## config.mk

```make
export PLATFORM = ihp-sg13g2
export DESIGN_NAME = obstacle_generator
export DESIGN_NICKNAME = d
export VERILOG_FILES = /design/src/rtl/obstacle_generator.sv
export SDC_FILE = /design/constraint.sdc
export NUM_CORES = 1
export LEC_CHECK = 0
export BUFFER_PORTS_ARGS = -buffer_cell sg13g2_buf_1
export CORE_MARGIN = 17
export CORE_UTILIZATION = 41
export DETAILED_ROUTE_END_ITERATION = 10
export PLACE_DENSITY = 0.66
export SYNTH_ARGS = -nofsm -noshare
export SYNTH_HDL_FRONTEND = slang
export SYNTH_SLANG_ARGS = --single-unit
```

## constraint.sdc

```tcl
create_clock -name clk -period 2 [get_ports clk]
set_clock_uncertainty 0.15 [all_clocks]
set_input_delay 0.4 -clock clk [delete_from_list [all_inputs] [get_ports clk]]
set_output_delay 0.4 -clock clk [all_outputs]
set_load 0.1 [all_outputs]
```

## src/rtl/obstacle_generator.sv

```systemverilog
// Obstacle spawner/scroller: two obstacle slots moving left on each game_tick,
// LFSR-driven gap and sprite type, speed ramp, and an IDLE/RUN/CRASHED game state.
module obstacle_generator #(
   parameter int unsigned CONV       = 0,
   parameter int unsigned GEN_LINE   = 250,
   parameter int unsigned MIN_GAP    = 60,
   parameter int unsigned SPEED_INIT = 1,
   parameter int unsigned SPEED_MAX  = 4,
   parameter int unsigned SPEED_STEP = 256
) (
   input  logic            clk,
   input  logic            rst,
   input  logic            game_tick,
   input  logic            crash,
   input  logic            button_up,
   output logic [9:CONV]   obstacle1_pos,
   output logic [9:CONV]   obstacle2_pos,
   output logic [1:0]      obstacle1_type,
   output logic [1:0]      obstacle2_type,
   output logic [2:0]      speed,
   output logic            game_active
);

   localparam int unsigned W  = 10 - CONV;
   localparam int unsigned FW = (SPEED_STEP > 1) ? $clog2(SPEED_STEP) : 1;

   localparam logic [W-1:0]  GEN      = W'(GEN_LINE);
   localparam logic [W-1:0]  GAP_MIN  = W'(MIN_GAP);
   localparam logic [2:0]    SPD_INIT = 3'(SPEED_INIT);
   localparam logic [2:0]    SPD_MAX  = 3'(SPEED_MAX);
   localparam logic [FW-1:0] FRAME_TOP = FW'(SPEED_STEP - 1);
   localparam logic [15:0]   LFSR_SEED = 16'hACE1;

   typedef enum logic [1:0] {StIdle, StRun, StCrashed} state_e;

   state_e        state_q, state_d;
   logic [W-1:0]  pos1_q, pos1_d, pos2_q, pos2_d;
   logic [1:0]    type1_q, type1_d, type2_q, type2_d;
   logic [2:0]    speed_q, speed_d;
   logic [FW-1:0] frame_q, frame_d;
   logic [W-1:0]  gap_q, gap_d;
   logic [15:0]   lfsr_q, lfsr_d;

   logic [W-1:0]  spd_ext, thr;
   logic          spawn1, spawn2;

   // Saturating move: anything that would reach or pass 0 leaves the screen.
   function automatic logic [W-1:0] step_pos(input logic [W-1:0] p, input logic [W-1:0] s);
      return (p <= s) ? '0 : p - s;
   endfunction

   assign spd_ext = W'(speed_q);
   assign thr     = GEN - gap_q;
   assign spawn1  = (pos1_q == '0) && ((pos2_q == '0) || (pos2_q <= thr));
   assign spawn2  = !spawn1 && (pos2_q == '0) && (pos1_q <= thr);

   always_comb begin
      state_d = state_q;
      pos1_d  = pos1_q;
      pos2_d  = pos2_q;
      type1_d = type1_q;
      type2_d = type2_q;
      speed_d = speed_q;
      frame_d = frame_q;
      gap_d   = gap_q;
      lfsr_d  = lfsr_q;
      unique case (state_q)
         StIdle: begin
            if (button_up) state_d = StRun;
         end
         StRun: begin
            if (crash) begin
               state_d = StCrashed;
            end else if (game_tick) begin
               pos1_d = step_pos(pos1_q, spd_ext);
               pos2_d = step_pos(pos2_q, spd_ext);
               if (spawn1) begin
                  pos1_d  = GEN;
                  type1_d = lfsr_q[1:0];
                  gap_d   = GAP_MIN + W'(lfsr_q[7:2]);
               end else if (spawn2) begin
                  pos2_d  = GEN;
                  type2_d = lfsr_q[1:0];
                  gap_d   = GAP_MIN + W'(lfsr_q[7:2]);
               end
               // Galois form of x^16+x^14+x^13+x^11
               lfsr_d = {1'b0, lfsr_q[15:1]} ^ (lfsr_q[0] ? 16'hB400 : 16'h0000);
               if (frame_q == FRAME_TOP) begin
                  frame_d = '0;
                  if (speed_q < SPD_MAX) speed_d = speed_q + 3'd1;
               end else begin
                  frame_d = frame_q + 1'b1;
               end
            end
         end
         StCrashed: begin
            if (button_up) begin
               state_d = StRun;
               pos1_d  = '0;
               pos2_d  = '0;
               speed_d = SPD_INIT;
               frame_d = '0;
               gap_d   = GAP_MIN;
            end
         end
         default: state_d = StIdle;
      endcase
   end

   always_ff @(posedge clk) begin
      if (rst) begin
         state_q <= StIdle;
         pos1_q  <= '0;
         pos2_q  <= '0;
         type1_q <= '0;
         type2_q <= '0;
         speed_q <= SPD_INIT;
         frame_q <= '0;
         gap_q   <= GAP_MIN;
         lfsr_q  <= LFSR_SEED;
      end else begin
         state_q <= state_d;
         pos1_q  <= pos1_d;
         pos2_q  <= pos2_d;
         type1_q <= type1_d;
         type2_q <= type2_d;
         speed_q <= speed_d;
         frame_q <= frame_d;
         gap_q   <= gap_d;
         lfsr_q  <= lfsr_d;
      end
   end

   assign obstacle1_pos  = pos1_q;
   assign obstacle2_pos  = pos2_q;
   assign obstacle1_type = type1_q;
   assign obstacle2_type = type2_q;
   assign speed          = speed_q;
   assign game_active    = (state_q == StRun);

endmodule

```

==> impl_metrics.json, run 1 <==
{
  "min_from": "lfsr_q[10]",
  "clk_pin_slew_ps": 30,
  "critPathMaxFanout": 7,
  "rrSetupSlack_ps": 120,
  "grt_max_degree": 17,
  "slowest_stage": "dfrbpq_1",
  "p_leak_nw": 581,
  "slew_violations": 0,
  "timing.rr.end": "obstacle2_type[1]",
  "max_slew_margin_pct": 82.4,
  "arrival_ps": 1950,
  "dr.pass1.iters": 4,
  "fp.dieH_um": 165,
  "hold_violations": 0,
  "antenna_found_initial": 0,
  "drive_gt1_share_pct": 6.19,
  "clockBufferDepth": 2,
  "h-tree-depth": 4,
  "post-dp-hpwl_mm": 10.7,
  "ys_seq_area_share_pct": 41.6,
  "wirelength_mm": 13.8,
  "stdcell_count": 598,
  "synth_cells": 474,
  "cp_cell_sequence": "nor3_2 -> nand4_1 -> buf_2 -> nor4_2 -> o21ai_1 -> o21ai_1 -> buf_2 -> nand3_1 -> mux2_1",
  "tightest_slew_ps": 442,
  "drt_iter0_markers": 211,
  "irDropWorstVdd_v": 0.00331,
  "cpPeakStageDelay_ps": 230,
  "cp_top_family": "simple AND/OR/NAND/NOR gates",
  "setup_viol": 0,
  "timing.max_cap.violations": 0,
  "status": "finished, violations left",
  "cts_buffers": 17,
  "post-route-min-period_ps": 1880,
  "whs_ps": 151,
  "synth-seq-cells": 60,
  "diodes": 0,
  "power.density_mw_per_mm2": 381,
  "cts-hold-fix-buffers": 0,
  "gr-total-overflow": 0,
  "dp.cells": 566,
  "worstHoldPathCells": 2,
  "hold_end": "lfsr_q[9]",
  "drv_fanout": 1,
  "routed_via_density": 5.91,
  "fin_util_pct": 47.6,
  "tritoncts": "done",
  "r2r-start": "obstacle2_pos[3]",
  "rows": 34,
  "coreArea_mm2": 0.0168,
  "syn_area_per_cell_um2": 14.9,
  "critPathLaunchType": "flip-flop",
  "die_area_mm2": 0.0273,
  "fin_crit_sh_pct": 94.1,
  "path_class": "flip-flop to flip-flop",
  "ios": 33,
  "clock-sinks": 60,
  "fp.dieW_um": 165,
  "start_util_pct": 42.0,
  "worst_r2r_path_depth": 9,
  "required_ps": 2060,
  "grt_pass1_vias": 3491,
  "synth_warnings": 1,
  "antenna_left": 0,
  "fmax_mhz": 531,
  "clkLatencyLatePin_ps": 330,
  "ys_types": 33,
  "holdCritPathClass": "flip-flop to flip-flop",
  "root_buffer": "buf_4",
  "vias": 3534,
  "violations": "fanout limit",
  "grt_pass1_wl_mm": 22.0,
  "layout.nets": 601,
  "path_buf_inv": 2,
  "wl_per_cell_um": 23.2,
  "synth_area_mm2": 0.00707,
  "gp_congestion": 0.495,
  "syn2layout_area_growth_pct": 13.3,
  "grt_util_all_layers_pct": 7.17,
  "drcViolationCount": 0,
  "numPortBuffers": 32,
  "cp-end-kind": "flip-flop",
  "num_tap_cells": 0
}
==> power by group <==
group | internal, W | total [W] | switching [W]
combinational | 0.000139 | 0.000440 | 0.000301
clock | 0.000608 | 0.000962 | 0.000354
sequential | 0.00163 | 0.00166 | 0.0000250
==> cell usage in the layout, fill, tap and decap left out, types with 10 or more instances in the layout <==
| cell type | netlist | layout |
|---|---|---|
| buf_1 | 19 | 78 |
| tiehi | 1 | 60 |
| dfrbpq_1 | 60 | 57 |
| nor2_1 | 50 | 50 |
| o21ai_1 | 43 | 43 |
| nand2_1 | 41 | 41 |
| a21oi_1 | 38 | 38 |
| inv_1 | 21 | 25 |
| nand2b_1 | 25 | 24 |
| nor3_1 | 19 | 18 |
| buf_8 | 8 | 16 |
| a22oi_1 | 14 | 14 |
| nor2b_1 | 12 | 12 |
| xnor2_1 | 12 | 12 |
| a221oi_1 | 12 | 12 |
| or2_1 | 11 | 11 |
| mux2_1 | 11 | 11 |
| nand3_1 | 10 | 10 |
==> routing by layer <==
metal / global-route usage [%] / up-vias / wire length [um]
Metal1: - / 1857 / -
Metal4: 0.236 / 0 / 711
Metal2: 17.3 / 1550 / 6980
Metal3: 11.8 / 127 / 6160
Metal5: 0 / - / 0
==> worst max path at each step <==
| stage | cells past startpoint | startpoint | slack [ps] | endpoint |
|---|---|---|---|---|
| floorplan | 9 | obstacle2_pos[7] | 20 | obstacle2_type[0] |
| global placement | 8 | obstacle2_pos[3] | 140 | obstacle2_type[1] |
| detailed placement | 8 | obstacle2_pos[8] | 70 | obstacle2_type[1] |
| CTS | 8 | obstacle2_pos[8] | 50 | obstacle2_type[1] |
| global route | 11 | gap_q[1] | -6 | gap_q[2] |
| finish | 9 | obstacle2_pos[3] | 120 | obstacle2_type[1] |
==> through the flow <==
| step | cell area (um2) | TNS (ps) | worst slack, ps | total power (W) |
|---|---|---|---|---|
| 6_report | 8020 | 0 | 117 | 0.00306 |
| 5_1_grt | 8020 | -5.84 | -5.82 | 0.00318 |
| 4_1_cts | 7910 | 0 | 54.2 | 0.00306 |
| 2_1_floorplan | 7500 | 0 | 23.4 | 0.00203 |
| 3_3_place_gp | 7500 | 0 | 143 | 0.00209 |
| 3_5_place_dp | 7500 | 0 | 69.9 | 0.00209 |
==> state kept, by name, indices dropped and copies added (netlist names) <==
| name | cells |
|---|---|
| lfsr_q | 16 |
| obstacle1_pos | 10 |
| obstacle2_pos | 10 |
| frame_q | 8 |
| gap_q | 7 |
| speed | 3 |
| obstacle1_type | 2 |
| obstacle2_type | 2 |
| state_q | 2 |
==> final cells by class <==
type | instances | area, um2
clock buffer | 17 | 392
clock inverter | 4 | 21.8
fill | 1040 | 8830
inverter | 21 | 114
multi-input combinational | 349 | 3460
sequential | 60 | 2940
tie | 60 | 435
timing repair buffer | 87 | 648
==> repair_timing <==
action,4_1_cts,5_1_grt
setup buffers,0,11
endpoints found under the setup margin,0,11
hold endpoints to repair,0,0
gates resized for setup,0,8
==> worst register-to-register path, stage delays in order (launching register included) <==
cell and delay (ps):
dfrbpq_1 230, nor3_2 150, nand4_1 130, buf_2 110, nor4_2 170, o21ai_1 90, o21ai_1 230, buf_2 170
nand3_1 150, mux2_1 170
==> cells by family after synthesis <==
logic type / Yosys count / share of synthesized area (%)
AO/OA/AOI/OAI: 115 / 16.5
XOR/XNOR: 21 / 4.31
buffers and inverters: 64 / 9.64
flip-flops: 60 / 41.6
multiplexers: 11 / 2.82
other: 1 / 0.103
AND/OR/NAND/NOR: 202 / 25.1
==> Yosys cell counts <==
library cell / count / share of area [%]
a21oi_2: 1 / 0.21
o21ai_1: 43 / 5.5
or2_1: 11 / 1.4
buf_4: 11 / 2.3
inv_1: 21 / 1.6
nor4_1: 9 / 1.4
xor2_1: 9 / 1.8
and3_1: 1 / 0.18
and2_1: 4 / 0.51
nor3_1: 19 / 2.4
xnor2_1: 12 / 2.5
nor2_1: 50 / 5.1
a22oi_1: 14 / 2.1
or4_1: 2 / 0.41
buf_2: 4 / 0.51
nor2b_1: 12 / 1.5
a221oi_1: 12 / 2.5
buf_1: 19 / 1.9
a21oi_1: 38 / 4.9
buf_16: 1 / 0.64
tiehi: 1 / 0.10
nor3_2: 2 / 0.46
buf_8: 8 / 2.7
or3_1: 2 / 0.36
mux2_1: 11 / 2.8
nand4_1: 7 / 1.1
nand2_1: 41 / 4.2
a21o_1: 7 / 1.3
nand2b_1: 25 / 3.2
nand3_1: 10 / 1.3
nand3b_1: 5 / 0.90
dfrbpq_1: 60 / 42
nor4_2: 2 / 0.62
No activity file was read; power rests on OpenSTA's default activity.
==> run 2: changes to the inputs <==
--- a/config.mk
+++ b/config.mk
@@ -7,9 +7,10 @@
 export LEC_CHECK = 0
 export BUFFER_PORTS_ARGS = -buffer_cell sg13g2_buf_1
 export CORE_MARGIN = 17
-export CORE_UTILIZATION = 41
+export CORE_UTILIZATION = 56
 export DETAILED_ROUTE_END_ITERATION = 10
-export PLACE_DENSITY = 0.66
+export MAX_ROUTING_LAYER = Metal4
+export PLACE_DENSITY = 0.84
 export SYNTH_ARGS = -nofsm -noshare
 export SYNTH_HDL_FRONTEND = slang
 export SYNTH_SLANG_ARGS = --single-unit
==> impl_metrics.json, run 2 (synthesized netlist as in run 1, its figures left out) <==
{
  "status": "finished, violations left",
  "violations": "fanout limit",
  "wl_per_cell_um": 22.9,
  "hold_violations": 0,
  "dp_slack_ps": 5.81,
  "gr-total-overflow": 0,
  "tightest_slew_ps": 447,
  "tns_ps": 0,
  "h-tree-depth": 4,
  "final_cell_mix": "buf_1, tiehi, dfrbpq_1",
  "drcViolationCount": 0,
  "critPathLaunchType": "flip-flop",
  "root_buffer": "buf_4",
  "worst_r2r_path_depth": 10,
  "cpPeakStageDelay_ps": 190,
  "numPortBuffers": 32,
  "drive_gt1_share_pct": 5.07,
  "largest_register_ffs": 16,
  "cp_cell_sequence": "buf_1 -> and3_1 -> a21oi_1 -> nor4_2 -> o21ai_1 -> o21ai_1 -> buf_2 -> buf_1 -> nor4_1 -> a221oi_1",
  "routed_via_density": 6.13,
  "diodes": 0,
  "dr.pass1.iters": 4,
  "fin_crit_sh_pct": 93.4,
  "vias": 3629,
  "num_tap_cells": 0,
  "layout.nets": 595,
  "irDropWorstVdd_v": 0.00361,
  "die_area_mm2": 0.0214,
  "path_class": "flip-flop to flip-flop",
  "grt_pass1_wl_mm": 21.7,
  "post-dp-hpwl_mm": 10.4,
  "timing.max_cap.violations": 0,
  "path_buf_inv": 3,
  "setup_viol": 0,
  "crit_cells": 10,
  "drv_fanout": 1,
  "layout_commonest_cell": "buf_1",
  "drt_iter0_markers": 205,
  "largest_register": "lfsr_q",
  "antenna_found_initial": 0,
  "critPathMaxFanout": 8,
  "tritoncts": "done",
  "fp.dieH_um": 146,
  "cp_top_family": "buffers and inverters",
  "cp-end-kind": "flip-flop",
  "grt_util_all_layers_pct": 12.2,
  "slew_violations": 0,
  "p_leak_nw": 307,
  "grt_max_degree": 17,
  "fin_util_pct": 64.9,
  "required_ps": 2030,
  "rows": 29,
  "power.density_mw_per_mm2": 381,
  "wirelength_mm": 13.6,
  "holdCritPathClass": "flip-flop to flip-flop",
  "slowest_stage": "dfrbpq_1",
  "clockBufferDepth": 2,
  "cts_buffers": 17,
  "area.sequential_mm2": 0.00294,
  "fin_ws_ps": 131,
  "fp.dieW_um": 146,
  "arrival_ps": 1900,
  "clkLatencyLatePin_ps": 330,
  "clock-sinks": 60,
  "rsz0062_at_grt": "false",
  "post-route-min-period_ps": 1870,
  "cts-hold-fix-buffers": 0,
  "antenna_left": 0,
  "fillers": 635,
  "gp_congestion": 0.599,
  "clk_pin_slew_ps": 30,
  "multiInputGateArea_mm2": 0.00345,
  "start_util_pct": 57.7,
  "ios": 33,
  "grt_pass1_vias": 3510,
  "max_slew_margin_pct": 82.2,
  "coreArea_mm2": 0.0123,
  "fmax_mhz": 535,
  "syn2layout_area_growth_pct": 12.4,
  "worstHoldPathCells": 2
}
## run 2: cell count changes in the layout (fill, tap and decap cells not counted), sizes merged
cell,delta
buf,-6
## run 2: timing repair
| action | CTS | global route |
|---|---|---|
| setup buffers | 0 | 5 |
| endpoints found under the setup margin | 3 | 17 |
| pin swaps | 1 | 4 |
| cloned | 0 | 0 |
| gates resized for setup | 0 | 4 |
## run 2: layout make-up
type                    count  area share [%]
tie cells                  60            5.48
flip-flops and latches     60            37.0
repair buffers             81            7.53
clock inverters             4           0.274
multi-input cells         349            43.4
inverters                  21            1.44
clock buffers              17            4.93
## run 2: layer usage
| layer | global-route usage (%) | wire [um] | up-vias |
|---|---|---|---|
| Metal1 | - | - | 1846 |
| Metal2 | 23.0 | 6790 | 1598 |
| Metal3 | 13.0 | 5690 | 185 |
| Metal4 | 0.344 | 1080 | 0 |
| Metal5 | - | 0 | - |
## run 2: worst register-to-register path, stage by stage, from the launching register on
cell      delay (ps)
dfrbpq_1         190
buf_1            190
and3_1           200
a21oi_1           90
nor4_2           180
o21ai_1           90
o21ai_1          130
buf_2            160
buf_1            130
nor4_1            60
a221oi_1         160
## run 2: path summary, 6_finish.rpt
check        startpoint    endpoint  slack (ps)
max            gap_q[4]    gap_q[4]         130
max reg2reg    gap_q[4]    gap_q[4]         130
min          lfsr_q[15]  lfsr_q[14]         150
min reg2reg  lfsr_q[15]  lfsr_q[14]         150
## run 2: metrics by stage
step	hold slack (ps)	std cells	power, W	area, um2
3_5_place_dp	147	566	0.00209	7490
2_1_floorplan	123	533	0.00203	7500
4_1_cts	150	587	0.00303	7910
5_1_grt	145	592	0.00315	7950
6_report	153	592	0.00303	7950
3_3_place_gp	131	566	0.00207	7490
## run 2: power breakdown
part / internal [W] / total [W] / switching [W]
clock network: 0.000607 / 0.000938 / 0.000331
logic: 0.000133 / 0.000435 / 0.000302
registers: 0.00163 / 0.00166 / 0.0000287
total: 0.00237 / 0.00303 / 0.000662
==> run 3: changes to the inputs <==
--- a/config.mk
+++ b/config.mk
@@ -5,9 +5,11 @@
 export SDC_FILE = /design/constraint.sdc
 export NUM_CORES = 1
 export LEC_CHECK = 0
+export ABC_AREA = 1
 export BUFFER_PORTS_ARGS = -buffer_cell sg13g2_buf_1
 export CORE_MARGIN = 17
 export CORE_UTILIZATION = 56
+export CTS_CLUSTER_SIZE = 5
 export DETAILED_ROUTE_END_ITERATION = 10
 export MAX_ROUTING_LAYER = Metal4
 export PLACE_DENSITY = 0.84
==> impl_metrics.json, run 3 <==
{
  "status": "finished, violations left",
  "cts-hold-fix-buffers": 0,
  "combPwrFrac_pct": 13.9,
  "max_slew_margin_pct": 82.8,
  "ys_seq_area_share_pct": 45.0,
  "num_tap_cells": 0,
  "top_layer_used": "Metal4",
  "drt-metal2-wl_mm": 6.06,
  "grt_util_all_layers_pct": 11.9,
  "timing.max_cap.violations": 0,
  "post-route-min-period_ps": 1780,
  "power_frac_clock_pct": 31.1,
  "drt_iter0_markers": 224,
  "start_util_pct": 57.4,
  "p_seq_share_pct": 54.9,
  "arrival_ps": 1840,
  "h-tree-depth": 4,
  "die_area_mm2": 0.0202,
  "tightest_slew_ps": 432,
  "synthXorXnorAreaFrac_pct": 3.78,
  "fin_ws_ps": 220,
  "drive_gt1_share_pct": 8.92,
  "critPathMostFrequentCell": "nand2_2",
  "largest_register_ffs": 16,
  "synth.most_common_cell": "nand2_1",
  "drcViolationCount": 0,
  "gp_congestion": 0.642,
  "root_buffer": "buf_4",
  "grt_pass1_wl_mm": 19.4,
  "tns_ps": 0,
  "antenna_left": 0,
  "required_ps": 2060,
  "syn_area_per_cell_um2": 13.8,
  "tritoncts": "done",
  "power.density_mw_per_mm2": 406,
  "synth_cells": 472,
  "wl_per_cell_um": 19.8,
  "synth-simple-area-share_pct": 26.9,
  "antenna_found_initial": 0,
  "dp.cells": 562,
  "clk_pin_slew_ps": 30,
  "p_leak_nw": 270,
  "final_cell_mix": "nand2_1, dfrbpq_1, tiehi",
  "synth_area_mm2": 0.00653,
  "numPortBuffers": 32,
  "synth_comb_area_leader": "simple AND/OR/NAND/NOR gates",
  "violations": "fanout limit",
  "syn2layout_area_growth_pct": 15.7,
  "clockBufferDepth": 2,
  "fin_crit_sh_pct": 89.0,
  "cts_buffers": 17,
  "gr-total-overflow": 0,
  "fmax_mhz": 562,
  "synth_top_area_share_pct": 45.0,
  "setup_viol": 0,
  "yosys-top-cells-area": "dfrbpq_1, a21oi_1, nand2_1",
  "yosysTopAreaCell": "dfrbpq_1",
  "clkLatencyLatePin_ps": 340,
  "synth_compound_area_share_pct": 15.8,
  "vias": 3284,
  "synth-seq-cells": 60,
  "slew_violations": 0,
  "routed-wl-metal4_um": 652,
  "metal3_length_mm": 4.82,
  "dr.pass1.iters": 5,
  "stdcell_count": 583,
  "path_class": "flip-flop to flip-flop",
  "wirelength_mm": 11.5,
  "grt_max_degree": 17,
  "synthFlopType": "dfrbpq_1",
  "grt_pass1_vias": 3173,
  "cpPeakStageDelay_ps": 240,
  "ios": 33,
  "irDropWorstVdd_v": 0.00920,
  "cts_setup_buffers": 0,
  "fp.dieW_um": 142,
  "layout_commonest_cell": "nand2_1",
  "slowest_stage": "nand3_1",
  "hold_violations": 0,
  "fp.dieH_um": 142,
  "synthMuxAreaShare_pct": 0,
  "ys_types": 31,
  "path_buf_inv": 0,
  "diodes": 0,
  "cp-end-kind": "flip-flop",
  "layout.nets": 586,
  "critPathMaxFanout": 7,
  "p_int_w": 0.00238,
  "critPathLaunchType": "flip-flop",
  "dp_slack_ps": 219,
  "largest_register": "lfsr_q",
  "synth_warnings": 1,
  "cp_top_family": "simple AND/OR/NAND/NOR gates",
  "cp_cell_sequence": "nand2_2 -> nand2_2 -> nand4_1 -> xnor2_1 -> a21oi_1 -> nand2_2 -> a21oi_2 -> nand3_1 -> a21oi_1",
  "drv_fanout": 1,
  "clock-sinks": 60,
  "rows": 28,
  "routed_via_density": 5.63,
  "coreArea_mm2": 0.0114,
  "post-dp-hpwl_mm": 9.14,
  "rsz0062_at_grt": "false",
  "holdCritPathClass": "input port to flip-flop",
  "synth_common_cells": "nand2_1, dfrbpq_1, a21oi_1, inv_1, nor2_1",
  "switching_share_pct": 22.3,
  "ctsResizeCount": 0,
  "p_sw_w": 0.000684
}
-- run 3: cell count changes in the layout (fill, tap and decap cells not counted), moves of 6 or more --
cell	before	now
nand2b_1	25	6
inv_1	25	57
nand2_1	41	66
a221oi_1	12	1
nand3_1	10	34
nand2_2	0	15
a22oi_1	14	4
buf_2	6	0
buf_1	75	54
nor2_1	50	40
or2_1	11	0
a21oi_1	38	57
mux2_1	11	0
nor4_1	9	2
-- run 3: worst min-delay path: cells and delay by family --
family	cells	cell delay, ps
buffers and inverters	1	60
AOI/OAI and AO/OA	1	80
and+or+nand+nor	1	40
-- run 3: final timing paths --
check	start	end	slack (ps)	cells past startpoint
worst max-delay path	gap_q[1]	obstacle2_pos[5]	220	9
worst min-delay path	crash	state_q[1]	130	3
worst max register to register	gap_q[1]	obstacle2_pos[5]	220	9
worst min register to register	lfsr_q[15]	lfsr_q[14]	150	2
-- run 3: area by class of cell --
class / instances / area (um2)
fill: 613 / 3830
clock inverter: 4 / 21.8
timing repair buffer: 54 / 392
sequential: 60 / 2940
multi-input combinational: 330 / 3040
inverter: 58 / 332
tie: 60 / 435
clock buffer: 17 / 392
-- run 3: power by group through the flow --
stage	sequential [W]	clock, W	combinational (W)
floorplan	0.00176	0	0.000286
global placement	0.00170	0	0.000411
detailed placement	0.00170	0	0.000421
CTS	0.00168	0.000971	0.000423
global route	0.00169	0.00103	0.000471
finish	0.00168	0.000954	0.000426
-- run 3: layer usage --
metal   up-vias  global-route usage [%]
Metal1     1747                       -
Metal2     1410                    22.3
Metal3      127                    12.9
Metal4        0                   0.116
Metal5        -                       -
-- run 3: kinds of logic (layout without fill, tap and decap cells) --
family                 Yosys count  in the layout
AO/OA/AOI/OAI                  108            108
buffers and inverters           81            133
other                            1             60
AND/OR/NAND/NOR                205            205
flip-flops                      60             60
XOR/XNOR                        17             17
-- run 3: stage by stage --
| step | instance area [um2] | hold WS (ps) | util, % | total power, W |
|---|---|---|---|---|
| 2_1_floorplan | 6960 | 119 | - | 0.00204 |
| 3_3_place_gp | 7140 | 134 | 62.7 | 0.00211 |
| 3_5_place_dp | 7140 | 135 | 62.7 | 0.00212 |
| 4_1_cts | 7550 | 119 | 66.4 | 0.00308 |
| 5_1_grt | 7550 | 121 | 66.4 | 0.00319 |
| 6_report | 7550 | 135 | 66.4 | 0.00306 |
